<file path="config.mk">
export PLATFORM = asap7
export DESIGN_NAME = fetch_pc_unit
export DESIGN_NICKNAME = d
export VERILOG_FILES = /design/src/rtl/fetch_pc_unit.sv
export SDC_FILE = /design/constraint.sdc
export NUM_CORES = 1
export LEC_CHECK = 0
export ABC_AREA = 1
export BUFFER_PORTS_ARGS = -buffer_cell BUFx4_ASAP7_75t_R
export CAP_MARGIN = 20
export CELL_PAD_IN_SITES_DETAIL_PLACEMENT = 1
export CELL_PAD_IN_SITES_GLOBAL_PLACEMENT = 1
export CORE_MARGIN = 2
export CORE_UTILIZATION = 40
export CORNER = TC
export DETAILED_ROUTE_END_ITERATION = 7
export GPL_ROUTABILITY_DRIVEN = 0
export PLACE_DENSITY_LB_ADDON = 0.1
export SKIP_CTS_REPAIR_TIMING = 1
export SLEW_MARGIN = 20
export SYNTH_ARGS = -nofsm -noshare
export SYNTH_HDL_FRONTEND = slang
export SYNTH_SLANG_ARGS = --single-unit
</file>
<file path="constraint.sdc">
# times in ps, capacitances in fF
create_clock -name clk -period 300 [get_ports clk]
set_input_delay 15 -clock clk [delete_from_list [all_inputs] [get_ports clk]]
set_output_delay 15 -clock clk [all_outputs]
set_load 5 [all_outputs]
</file>
<file path="src/rtl/fetch_pc_unit.sv">
// Instruction-fetch stage: owns the PC, fetches from imem over req/rdy and loads IF/ID.
// Optional halt-opcode support is enabled by defining FETCH_HALT_EN.
module fetch_pc_unit #(
    parameter logic [15:0] RESET_PC    = 16'h0000,
    parameter logic [3:0]  HALT_OPCODE = 4'hF
) (
    input  logic        clk,
    input  logic        rst,
    input  logic        stall,
    input  logic        redirect,
    input  logic [15:0] redirect_pc,
    output logic        imem_req,
    output logic [15:0] imem_addr,
    input  logic        imem_rdy,
    input  logic [15:0] imem_data,
    output logic [15:0] pc_cur,
    output logic [15:0] ifid_instr,
    output logic [15:0] ifid_pc_plus2,
    output logic        ifid_valid,
    output logic        halted
);

    typedef enum logic [1:0] {
        FETCH = 2'd0,
        HOLD  = 2'd1,
        DRAIN = 2'd2,
        HALT  = 2'd3
    } fetchState_t;

`ifdef FETCH_HALT_EN
    localparam logic HALT_EN = 1'b1;
`else
    localparam logic HALT_EN = 1'b0;
`endif

    fetchState_t r_state;
    logic [15:0] r_pc;
    logic [15:0] r_ifidInstr;
    logic [15:0] r_ifidPcPlus2;
    logic        r_ifidValid;
    logic [15:0] r_skid;

    fetchState_t w_stateNext;
    logic [15:0] w_pcNext;
    logic [15:0] w_ifidInstrNext;
    logic [15:0] w_ifidPcPlus2Next;
    logic        w_ifidValidNext;
    logic [15:0] w_skidNext;
    logic [15:0] w_pcPlus2;
    logic [15:0] w_acceptData;
    logic        w_acceptHalt;

    assign w_pcPlus2    = r_pc + 16'd2;
    // An instruction is accepted either straight from imem or from the skid register.
    assign w_acceptData = (r_state == HOLD) ? r_skid : imem_data;
    assign w_acceptHalt = HALT_EN && (w_acceptData[15:12] == HALT_OPCODE);

    always_comb begin
        w_stateNext       = r_state;
        w_pcNext          = r_pc;
        w_ifidInstrNext   = r_ifidInstr;
        w_ifidPcPlus2Next = r_ifidPcPlus2;
        w_ifidValidNext   = r_ifidValid;
        w_skidNext        = r_skid;
        case (r_state)
            FETCH: begin
                if (redirect) begin
                    // A request still in flight must complete before fetching the target.
                    w_pcNext        = redirect_pc;
                    w_ifidValidNext = 1'b0;
                    if (!imem_rdy) begin
                        w_stateNext = DRAIN;
                    end
                end else if (imem_rdy) begin
                    if (stall) begin
                        w_skidNext  = imem_data;
                        w_stateNext = HOLD;
                    end else begin
                        w_ifidInstrNext   = w_acceptData;
                        w_ifidPcPlus2Next = w_pcPlus2;
                        w_ifidValidNext   = 1'b1;
                        if (w_acceptHalt) begin
                            w_stateNext = HALT;
                        end else begin
                            w_pcNext = w_pcPlus2;
                        end
                    end
                end else if (!stall) begin
                    w_ifidValidNext = 1'b0;
                end
            end
            HOLD: begin
                if (redirect) begin
                    w_pcNext        = redirect_pc;
                    w_ifidValidNext = 1'b0;
                    w_stateNext     = FETCH;
                end else if (!stall) begin
                    w_ifidInstrNext   = w_acceptData;
                    w_ifidPcPlus2Next = w_pcPlus2;
                    w_ifidValidNext   = 1'b1;
                    if (w_acceptHalt) begin
                        w_stateNext = HALT;
                    end else begin
                        w_pcNext    = w_pcPlus2;
                        w_stateNext = FETCH;
                    end
                end
            end
            DRAIN: begin
                if (redirect) begin
                    w_pcNext        = redirect_pc;
                    w_ifidValidNext = 1'b0;
                end else if (!stall) begin
                    w_ifidValidNext = 1'b0;
                end
                if (imem_rdy) begin
                    w_stateNext = FETCH;
                end
            end
            HALT: begin
                if (redirect) begin
                    w_pcNext        = redirect_pc;
                    w_ifidValidNext = 1'b0;
                    w_stateNext     = FETCH;
                end else if (!stall) begin
                    w_ifidValidNext = 1'b0;
                end
            end
            default: begin
                w_stateNext = FETCH;
            end
        endcase
    end

    always_ff @(posedge clk or posedge rst) begin
        if (rst) begin
            r_state       <= FETCH;
            r_pc          <= RESET_PC;
            r_ifidInstr   <= 16'h0000;
            r_ifidPcPlus2 <= 16'h0000;
            r_ifidValid   <= 1'b0;
            r_skid        <= 16'h0000;
        end else begin
            r_state       <= w_stateNext;
            r_pc          <= w_pcNext;
            r_ifidInstr   <= w_ifidInstrNext;
            r_ifidPcPlus2 <= w_ifidPcPlus2Next;
            r_ifidValid   <= w_ifidValidNext;
            r_skid        <= w_skidNext;
        end
    end

    assign imem_req      = (r_state == FETCH) || (r_state == DRAIN);
    assign imem_addr     = r_pc;
    assign pc_cur        = r_pc;
    assign ifid_instr    = r_ifidInstr;
    assign ifid_pc_plus2 = r_ifidPcPlus2;
    assign ifid_valid    = r_ifidValid;

`ifdef FETCH_HALT_EN
    assign halted = (r_state == HALT);
`else
    assign halted = 1'b0;
`endif

endmodule
</file>
# Word level (Yosys, flattened, before mapping)
# Index checks and enable logic that the tools add are counted.
# op_classes
n_addsub	1
mul	0
n_div	0
magnitude_cmp	0
n_eq_ne	13
shifts	0
mux	33
n_bitwise	1
reduce_logical	8
# ops
op	n
$mux W16	14
$pmux W16 S2	2
$pmux W16 S3	1
$add A16 B2 Y16 const B	1
$mux W2	8
$ne A3 B3 Y1 const B	4
$ne A2 B2 Y1 const B	5
$pmux W2 S4	1
$reduce_and A4 Y1	2
$mux W1	6
$reduce_and A6 Y1	1
$eq A2 B2 Y1 const B	2
$pmux W1 S3	1
$eq A2 B1 Y1 const B	1
$logic_not A2 Y1	1
$ne A2 B1 Y1 const B	1
$reduce_and A2 Y1	1
$reduce_bool A2 Y1	1
$reduce_or A2 Y1	1
$logic_or A1 B1 Y1	1
$not A1 Y1	1
# word_totals
reg_bits	67
latchBits	0
ram_bits	0
mem_bits_ro	0
wordCells	62
memories	0

# Logic depth before layout (Yosys ltp)
# Gate-level depths: netlist of the first run.
# depth
word_depth	6
mapped_depth	8
depth_no_buf	7

# Least setup slack after synthesis of the first run
# OpenSTA, ideal clock, no wires.
# synth_timing
path_type	reg-to-reg
startpoint	register r_state[0]
endpoint	register r_pc[12], in the netlist imem_addr[12]
setup_time_ps	24.8
t_arrival_ps	252.8
required_time_ps	275.2
slack_ps	22.4
path_stages_with_launch	7
path_buffers	1
synth_period_minus_slack_ps	277.6
path_cell_list	DFFASRHQNx1 -> NAND2x1 -> NAND3x1 -> NAND2x1 -> BUFx2 -> OAI21x1 -> OAI21x1
# synth_between
elab_chain_len	4
elab_cells_between_ends	9
# synth_rtl
item	line	source
start, declared	36	fetchState_t r_state;
start signal, assigned	144	r_state <= w_stateNext;
$eq A2 B2 Y1	65	case (r_state)
$reduce_or A2 Y1 (no source line)	n/a	
$ne A2 B1 Y1 (no source line)	n/a	
$reduce_and A2 Y1 (no source line)	n/a	
end signal, assigned	145	r_pc <= w_pcNext;
end, declared	37	logic [15:0] r_pc;
# Several ways; a longest one is shown, not always the timed one.
# A chain may end at the register's enable or synchronous reset.

# Final worst setup path of the first run
# layout_timing
startpoint	register r_state[1]
endpoint	register r_ifidInstr[5], in the netlist ifid_instr[5]
# layout_between
elab_chain_len	6
elab_cells_between_ends	13
# layout_rtl
item	line	source
$eq A2 B1 Y1	55, 65	
$mux W16	55	assign w_acceptData = (r_state == HOLD) ? r_skid : imem_data;
$mux W16	75, 97	
$mux W16	74	end else if (imem_rdy) begin
$mux W16	67	if (redirect) begin
$pmux W16 S2	65	
end signal, assigned	146	r_ifidInstr <= w_ifidInstrNext;
end, declared	38	logic [15:0] r_ifidInstr;
# Several ways; a longest one is shown, not always the timed one. The select of a mux whose other input is x is not followed.

==> metrics.csv, run 1 <==
stage;metric;value;unit
placed_design;port buffer count;102;
clock_network;Worst-Skew Late Latency;63;ps
timing;Slew @ Worst Pin;142;ps
yosys;Post-Synthesis Cells;435;
drt;via count;4428;
drt;final wirelength;1.40;mm
worst_setup_path;critical path arrival;315;ps
finish;Post-layout nets;695;
clock_network;CTS sink cnt;67;
drt;DR vias/cell;5.92;
yosys;post-synthesis cell type count;28;
yosys;register area share after synthesis;44.1;%
worst_setup_path;Max stage delay on crit path;83;ps
drt;Iteration-0 DRC Markers;87;
finish;FILL cells;1086;
die;die span in x;16.0;µm
global_route;vias in the first global route;4088;
placed_design;placed cell count;667;
drt;DRT antenna net count;0;
die;Die Span Y;16.0;µm
worst_setup_path;CP Launch Type;flop;
yosys;yosys warns;1;
worst_setup_path;type of the worst setup path;flop to flop;
drt;M2 Wirelength;544;µm
die;Die ar.;256;µm²
finish;commonest non-fill, non-tap cell in the layout;BUFx4;
worst_setup_path;required time worst endpoint;345;ps
global_route;GRT Util Overall;6.40;%
yosys;synthesized flop and latch total;67;
timing;clk_skew;3.88;ps
timing;Setup TNS;0;ps
drt;Routed wire per std cell;1.88;µm
global_route;first-pass GRT wire length;2.13;mm
finish;final core occ;56.4;%
clock_network;CTS Buf Count;9;
worst_setup_path;Critical Path Fanout Max;29;
yosys;top_reg_cell synth;DFFASRHQNx1;
worst_setup_path;Worst R2R Start;r_state[1];
die;Rows;43;
power_and_ir_drop;power per cell area;20300;nW/µm²
finish;Layout area overhead;35.8;%
worst_setup_path;Reg-to-Reg End;ifid_instr[5];
clock_network;# H-tree levels;3;
power_and_ir_drop;peak supply drop;6030;µV
global_route;largest net degree at the start of global routing;68;
finish;most frequent cells in the layout;BUFx4, NOR2x1, BUFx2, DFFASRHQNx1, TIEHIx1;
clock_network;Clk pin slew, worst setup/hold paths;22;ps
drt;DR WL M4;121;µm
die;Initial Util;41.5;%
timing;fmax;3710;MHz
yosys;Syn Area/Cell;0.132;µm²
drt;WL M3;664;µm
worst_setup_path;Worst path slowest cell;DFFASRHQNx1;
clock_network;CTS max path bufs;2;
finish;n_diodes;0;
min_path;worst hold endpoint;ifid_valid;
finish;non-filler cells, final;748;
yosys;Yosys top cell by area;DFFASRHQNx1;
clock_network;Clock Root Buffer;BUFx4;
worst_setup_path;flop2flop setup slack;30;ps
global_route;Congestion Overflow GR;0;
timing;period utilization;89.9;%
yosys;Yosys top cell area share;44.1;%
min_path;worst hold path class;primary input to flop;
timing;final hold slack;5.90;ps
timing;Pins Over Slew Limit;0;
power_and_ir_drop;Pleak;0.0542;µW
worst_setup_path;Critical Path, Cell by Cell;INVx2, NOR2x2, BUFx6f, NOR2x1, AO21x1, NOR2x1, AO21x1;
yosys;top cells by area, synth;DFFASRHQNx1, NOR2x1, AO21x1;
timing;final setup violation count;0;
status;status;finished clean;
yosys;Post-synth ARST share;100;%
die;Core ar.;139;µm²
yosys;Synth Cell Area;57.5;µm²
drt;DRC viols;0;
timing;Tmin final;270;ps
worst_setup_path;endpoint class of the critical path;flop;
timing;relative slew slack;55.6;%
worst_setup_path;Worst R2R Path Depth;7;
min_path;HP Start;imem_rdy;
timing;Final Hold Vio Count;0;
job;max-cap viol count;0;
timing;RSZ-0062 raised after global routing;no;
placed_design;HPWL after DPL;1.02;mm
drt;First-pass DRT Iterations;3;
min_path;hold depth;4;
finish;ratio of cells with drive above 1 in the final layout;36.3;%
die;IO Pins;104;
clock_network;CTS tree;done;
-- flip-flops by register name, summed over array words and instances (netlist names) --
name           count
r_state            2
ifid_valid         1
ifid_instr        16
imem_addr         16
r_skid            16
ifid_pc_plus2     16
-- synth_stat cells, types with 2 or more instances --
library cell / n
AND2x2: 11
BUFx2: 24
OAI22x1: 3
AO21x1: 53
NOR2x1: 84
OA21x2: 2
AND3x1: 4
NAND2x1: 35
DFFASRHQNx1: 67
INVx2: 3
XOR2x2: 7
AOI21x1: 17
INVx1: 59
OR3x1: 2
NAND3x1: 4
AO21x2: 13
OAI21x1: 27
BUFx6f: 4
BUFx3: 6
NOR2x2: 2
-- power by group --
part / switching (µW) / internal (µW)
Clock: 92.3 / 103
Sequential: 84.7 / 428
Combinational: 496 / 384
-- how the worst max path moves through the flow --
stage	slack (ps)	start	endpoint	depth (start not counted)
after floorplan	22	r_state[0]	imem_addr[12]	6
after CTS	31	r_state[1]	ifid_instr[5]	7
after global placement	38	r_state[1]	ifid_instr[5]	7
after detailed placement	32	imem_addr[2]	imem_addr[9]	6
final	30	r_state[1]	ifid_instr[5]	7
after global routing	17	r_state[1]	ifid_instr[5]	7
-- kinds of logic after synthesis --
group	after synthesis	share of synthesized area, %
other cells	2	0.152
compound gates	116	20.6
simple gates	144	22.6
buf+inv	99	10.5
flops	67	44.1
xor+xnor	7	1.95
-- layout make-up --
class | count | area [µm²] | area share (%)
inverter | 64 | 2.95 | 3.77
tie | 68 | 2.97 | 3.81
timing repair buffer | 181 | 16.5 | 21.2
clock inverter | 1 | 0.0729 | 0.0933
clock buffer | 14 | 1.69 | 2.16
sequential | 67 | 25.4 | 32.5
multi-input combinational | 267 | 26.0 | 33.3
tap | 86 | 2.51 | 3.21
-- stage by stage --
step                total power, µW  area [µm²]  setup slack (ps)
floorplan                      1150        60.4              22.4
global placement               1380        71.5              38.1
detailed placement             1390        71.5              32.0
CTS                            1590        73.3              31.3
global route                   1650        78.1              16.9
finish                         1590        78.1              30.4
-- routing by layer --
layer	global-route usage, %	part of all wire, %
M7	0	0
M6	0	0
M5	2.91	5.2
M4	2.91	8.6
M3	12.0	47
M2	13.7	39
-- critical path, delay by kind of cell, from the launching register on --
family                 cells  cell delay (ps)
AOI/OAI and AO/OA          2               44
buffers and inverters      2               61
DFF                        1               83
and+or+nand+nor            3               53
(Power assumes the default switching activity.)
==> run 2: changes to the inputs <==
==> constraint.sdc (replaced) <==
# times in ps, capacitances in fF
create_clock -name clk -period 300 [get_ports clk]
set_input_delay 90 -clock clk [delete_from_list [all_inputs] [get_ports clk]]
set_output_delay 90 -clock clk [all_outputs]
set_load 5 [all_outputs]
==> run 2 against run 1 <==
Against the previous run:
- critical path type is now flop to output pin
- register-to-register slack worse by 3 ps
- non-clock buffer count decreased by 48
- critical path depth fell by 5
- largest power group unchanged
- largest cell class unchanged
==> metrics.csv, run 2 (synthesis gave the netlist of run 1 again) <==
stage;metric;value;unit;change
status;status;finished clean;;unchanged
timing;RSZ-0062 raised after global routing;no;;unchanged
timing;clk_skew;3.58;ps;was 3.88 ps
clock_network;CTS Buf Count;9;;unchanged
min_path;worst hold endpoint;imem_addr[0];;was ifid_valid
worst_setup_path;Reg-to-Reg End;imem_addr[9];;was ifid_instr[5]
timing;period utilization;96.8;%;was 89.9%
clock_network;Clk pin slew, worst setup/hold paths;22;ps;about the same
finish;multi-input logic area;26.0;µm²;unchanged
worst_setup_path;critical path arrival;200;ps;was 315 ps
die;die span in x;16.0;µm;unchanged
clock_network;Clock Root Buffer;BUFx4;;unchanged
finish;n_diodes;0;;unchanged
drt;Iteration-0 DRC Markers;56;;was 87
worst_setup_path;endpoint class of the critical path;output pin;;was flop
drt;DR vias/cell;5.87;;was 5.92
drt;via count;4113;;was 4,428
timing;relative slew slack;54.4;%;was 55.6%
timing;Pins Over Slew Limit;0;;unchanged
timing;Final Hold Vio Count;0;;unchanged
drt;DRC viols;0;;unchanged
timing;Tmin final;290;ps;was 270 ps
worst_setup_path;Worst R2R Path Depth;6;;was 7
finish;non-filler cells, final;701;;was 748
die;Die Span Y;16.0;µm;unchanged
placed_design;port buffer count;102;;unchanged
finish;commonest non-fill, non-tap cell in the layout;BUFx4;;unchanged
global_route;first-pass GRT wire length;2.05;mm;was 2.13 mm
die;Rows;43;;unchanged
timing;Slew @ Worst Pin;146;ps;was 142 ps
die;IO Pins;104;;unchanged
finish;most frequent cells in the layout;BUFx4, NOR2x1, DFFASRHQNx1, TIEHIx1, INVx1;;was BUFx4, NOR2x1, BUFx2, DFFASRHQNx1, TIEHIx1
die;Core ar.;139;µm²;unchanged
drt;final wirelength;1.33;mm;was 1.40 mm
die;Initial Util;41.5;%;unchanged
clock_network;CTS sink cnt;67;;unchanged
clock_network;# H-tree levels;3;;unchanged
global_route;largest net degree at the start of global routing;68;;unchanged
clock_network;Worst-Skew Late Latency;63;ps;about the same
finish;Post-layout nets;647;;was 695
power_and_ir_drop;peak supply drop;6340;µV;was 6030 µV
finish;Layout area overhead;31.5;%;was 35.8%
placed_design;placed cell count;668;;was 667
worst_setup_path;required time worst endpoint;210;ps;was 345 ps
placed_design;HPWL after DPL;1.01;mm;was 1.02 mm
worst_setup_path;Worst R2R Start;imem_addr[2];;was r_state[1]
timing;final setup violation count;0;;unchanged
global_route;Congestion Overflow GR;0;;unchanged
finish;FILL cells;1030;;was 1,086
worst_setup_path;flop2flop setup slack;27;ps;was 30 ps
drt;DRT antenna net count;0;;unchanged
drt;DR WL M4;108;µm;was 121 µm
global_route;vias in the first global route;3945;;was 4,088
worst_setup_path;type of the worst setup path;flop to output pin;;was flop to flop
clock_network;CTS tree;done;;unchanged
drt;First-pass DRT Iterations;4;;was 3
power_and_ir_drop;total power;1650;µW;was 1590 µW
finish;ratio of cells with drive above 1 in the final layout;32.0;%;was 36.3%
drt;M2 Wirelength;530;µm;was 544 µm
global_route;GRT Util Overall;6.28;%;was 6.40%
job;max-cap viol count;0;;unchanged
clock_network;CTS max path bufs;2;;unchanged
min_path;HP Start;redirect_pc[0];;was imem_rdy
finish;final core occ;54.6;%;was 56.4%
min_path;worst hold path class;primary input to flop;;unchanged
min_path;hold depth;2;;was 4
drt;Routed wire per std cell;1.90;µm;was 1.88 µm
timing;fmax;3450;MHz;was 3710 MHz
finish;sequential cell area;25.4;µm²;unchanged
power_and_ir_drop;Pleak;0.0529;µW;was 0.0542 µW
drt;WL M3;613;µm;was 664 µm
worst_setup_path;CP Launch Type;flop;;unchanged
die;Die ar.;256;µm²;unchanged
power_and_ir_drop;power per cell area;21800;nW/µm²;was 20,300 nW/µm²
worst_setup_path;Critical Path Fanout Max;4;;was 29
timing;final hold slack;51.9;ps;was 5.90 ps
timing;Setup TNS;0;ps;unchanged
## run 2: power breakdown
group | internal, µW | switching (µW)
registers | 428 | 76.3
logic | 407 | 507
clock network | 133 | 95.8
total | 968 | 679
## run 2: layout make-up
type                    count  area share (%)
clock buffers              15            2.76
multi-input cells         267            34.4
tie cells                  68            3.93
well taps                  86            3.32
clock inverters             1           0.116
repair buffers            133            18.0
inverters                  64            3.97
flip-flops and latches     67            33.6
## run 2: per-stage QoR
step           worst slack [ps]  cell area [µm²]
3_3_place_gp               14.7             71.9
6_report                   9.75             75.6
2_1_floorplan              22.4             60.4
4_1_cts                   -14.4             74.1
3_5_place_dp               11.7             71.9
5_1_grt                   0.815             75.6
## run 2: worst max path at each step
stage	depth (start not counted)	to	from
finish	2	pc_cur[6]	imem_addr[6]
global route	2	pc_cur[6]	imem_addr[6]
CTS	2	pc_cur[13]	imem_addr[13]
detailed placement	8	imem_addr[9]	imem_rdy
global placement	8	imem_addr[9]	imem_rdy
floorplan	6	imem_addr[12]	r_state[0]
## run 2: routing by layer
layer  track usage [%]  up-vias  share of wire, %
M1                   -     1620                 -
M2                13.6     2217                40
M3                11.3      205                46
M4                2.84       71               8.1
M5                3.33        0               6.2
M6                   0        0                 0
M7                   0        -                 0
## run 2: worst max-delay path, stage by stage, from the launching register on
cell and delay (ps):
DFFASRHQNx1 75, INVx1 26, BUFx4 35
==> run 3: changes to the inputs <==
- BUFFER_PORTS_ARGS: -buffer_cell BUFx4_ASAP7_75t_R -> -buffer_cell BUFx2_ASAP7_75t_R
==> run 3 against run 2 <==
Against the previous run:
- via count decreased by 0.24%
- register-to-register slack got worse by 3 ps
- non-clock buffer count increased by 1
- first-iteration DRC count increased by 84%
- clock skew increased by 0.16 ps
- largest cell class unchanged
==> metrics.csv, run 3 (synthesis gave the netlist of run 1 again) <==
stage;metric;value;unit;change
clock_network;# H-tree levels;3;;unchanged
timing;relative slew slack;65.8;%;was 54.4%
clock_network;CTS max path bufs;2;;unchanged
timing;fmax;3440;MHz;was 3450 MHz
finish;FILL cells;1020;;was 1,030
die;Die ar.;256;µm²;unchanged
finish;Layout area overhead;26.0;%;was 31.5%
worst_setup_path;Critical Path Fanout Max;3;;was 4
worst_setup_path;endpoint class of the critical path;output pin;;unchanged
die;Core ar.;139;µm²;unchanged
drt;First-pass DRT Iterations;2;;was 4
clock_network;CTS tree;done;;unchanged
job;max-cap viol count;0;;unchanged
drt;via count;4103;;was 4,113
die;IO Pins;104;;unchanged
die;die span in x;16.0;µm;unchanged
die;Initial Util;41.5;%;unchanged
placed_design;placed cell area;69.2;µm²;was 71.9 µm²
clock_network;Clock Root Buffer;BUFx4;;unchanged
die;Rows;43;;unchanged
finish;fin area;72.5;µm²;was 75.6 µm²
status;status;finished clean;;unchanged
finish;final core occ;52.3;%;was 54.6%
placed_design;HPWL after DPL;1.04;mm;was 1.01 mm
placed_design;port buffer count;102;;unchanged
global_route;vias in the first global route;4095;;was 3,945
timing;clk_skew;3.73;ps;was 3.58 ps
timing;period utilization;96.8;%;about the same
clock_network;Worst-Skew Late Latency;63;ps;about the same
timing;final hold slack;44.9;ps;was 51.9 ps
placed_design;placed cell count;671;;was 668
worst_setup_path;required time worst endpoint;210;ps;about the same
clock_network;CTS sink cnt;67;;unchanged
global_route;Congestion Overflow GR;0;;unchanged
timing;Pins Over Slew Limit;0;;unchanged
timing;Slew @ Worst Pin;109;ps;was 146 ps
min_path;worst hold path class;primary input to async pin;;was primary input to flop
global_route;largest net degree at the start of global routing;34;;was 68
clock_network;Clk pin slew, worst setup/hold paths;22;ps;about the same
drt;DR vias/cell;5.84;;was 5.87
die;Die Span Y;16.0;µm;unchanged
finish;most frequent cells in the layout;BUFx2, NOR2x1, DFFASRHQNx1, TIEHIx1, INVx1;;was BUFx4, NOR2x1, DFFASRHQNx1, TIEHIx1, INVx1
clock_network;CTS Buf Count;9;;unchanged
drt;DRT antenna net count;0;;unchanged
timing;RSZ-0062 raised after global routing;no;;unchanged
finish;n_diodes;0;;unchanged
drt;Routed wire per std cell;1.90;µm;about the same
worst_setup_path;critical path arrival;200;ps;about the same
timing;Setup TNS;0;ps;unchanged
power_and_ir_drop;power per cell area;21400;nW/µm²;was 21,800 nW/µm²
drt;final wirelength;1.33;mm;unchanged
timing;final setup violation count;0;;unchanged
drt;DRC viols;0;;unchanged
finish;ratio of cells with drive above 1 in the final layout;31.7;%;was 32.0%
worst_setup_path;type of the worst setup path;flop to output pin;;unchanged
drt;Iteration-0 DRC Markers;103;;was 56
power_and_ir_drop;peak supply drop;5370;µV;was 6340 µV
global_route;first-pass GRT wire length;2.11;mm;was 2.05 mm
timing;Final Hold Vio Count;0;;unchanged
timing;Tmin final;290;ps;about the same
finish;non-filler cells, final;702;;was 701
worst_setup_path;CP Launch Type;flop;;unchanged
global_route;GRT Util Overall;6.40;%;was 6.28%
finish;commonest non-fill, non-tap cell in the layout;BUFx2;;was BUFx4
finish;Post-layout nets;648;;was 647
power_and_ir_drop;Pleak;0.0472;µW;was 0.0529 µW
-- run 3: changes by cell type in the layout (fill, tap and decap cells not counted), moves of 3 or more --
cell,previous run,this run
BUFx2,0,103
BUFx4,111,9
INVx1,54,57
INVx2,8,5
-- run 3: path summary, 6_finish.rpt --
| path | startpoint | endpoint | slack, ps | depth (start not counted) |
|---|---|---|---|---|
| min in group clk | redirect_pc[0] | imem_addr[0] | 46 | 2 |
| setup / recovery | imem_addr[14] | imem_addr[14] | 10 | 2 |
| setup reg to reg | r_state[0] | ifid_pc_plus2[14] | 24 | 6 |
| max in group asynchronous | rst | ifid_pc_plus2[1] | 171 | 3 |
| hold / removal | rst | ifid_instr[9] | 45 | 2 |
| hold reg to reg | ifid_instr[7] | ifid_instr[7] | 69 | 2 |
-- run 3: final cells by class --
cell class / instances / area, µm² / area share [%]
inverter: 64 / 2.96 / 4.08
multi-input combinational: 267 / 26.0 / 35.9
sequential: 67 / 25.4 / 35.0
timing repair buffer: 134 / 10.7 / 14.8
tie: 68 / 2.97 / 4.10
tap: 86 / 2.51 / 3.46
clock inverter: 2 / 0.160 / 0.221
clock buffer: 14 / 1.78 / 2.45
-- run 3: stage by stage --
step	power [µW]	worst slack [ps]
finish	1550	9.68
global route	1620	0.834
CTS	1540	-9.30
detailed placement	1330	-4.93
global placement	1320	0.141
floorplan	1150	22.4
-- run 3: layer usage --
layer	track usage (%)	part of all wire, %	routed length, µm	vias up
M6	0	0	0	0
M1	-	-	-	1622
M2	13.7	39	526	2225
M5	2.51	4.1	55	0
M7	0	0	0	-
M4	2.88	9.0	120	65
M3	12.3	47	629	191
-- run 3: critical path: stages, from the launching register on --
cell and delay [ps]:
DFFASRHQNx1 77, INVx1 26, BUFx2 33
-- run 3: where the power goes --
part	switching (µW)	leakage, µW	internal [µW]
Clock	97.5	0.00248	113
Combinational	506	0.0332	330
Sequential	75.3	0.0116	427
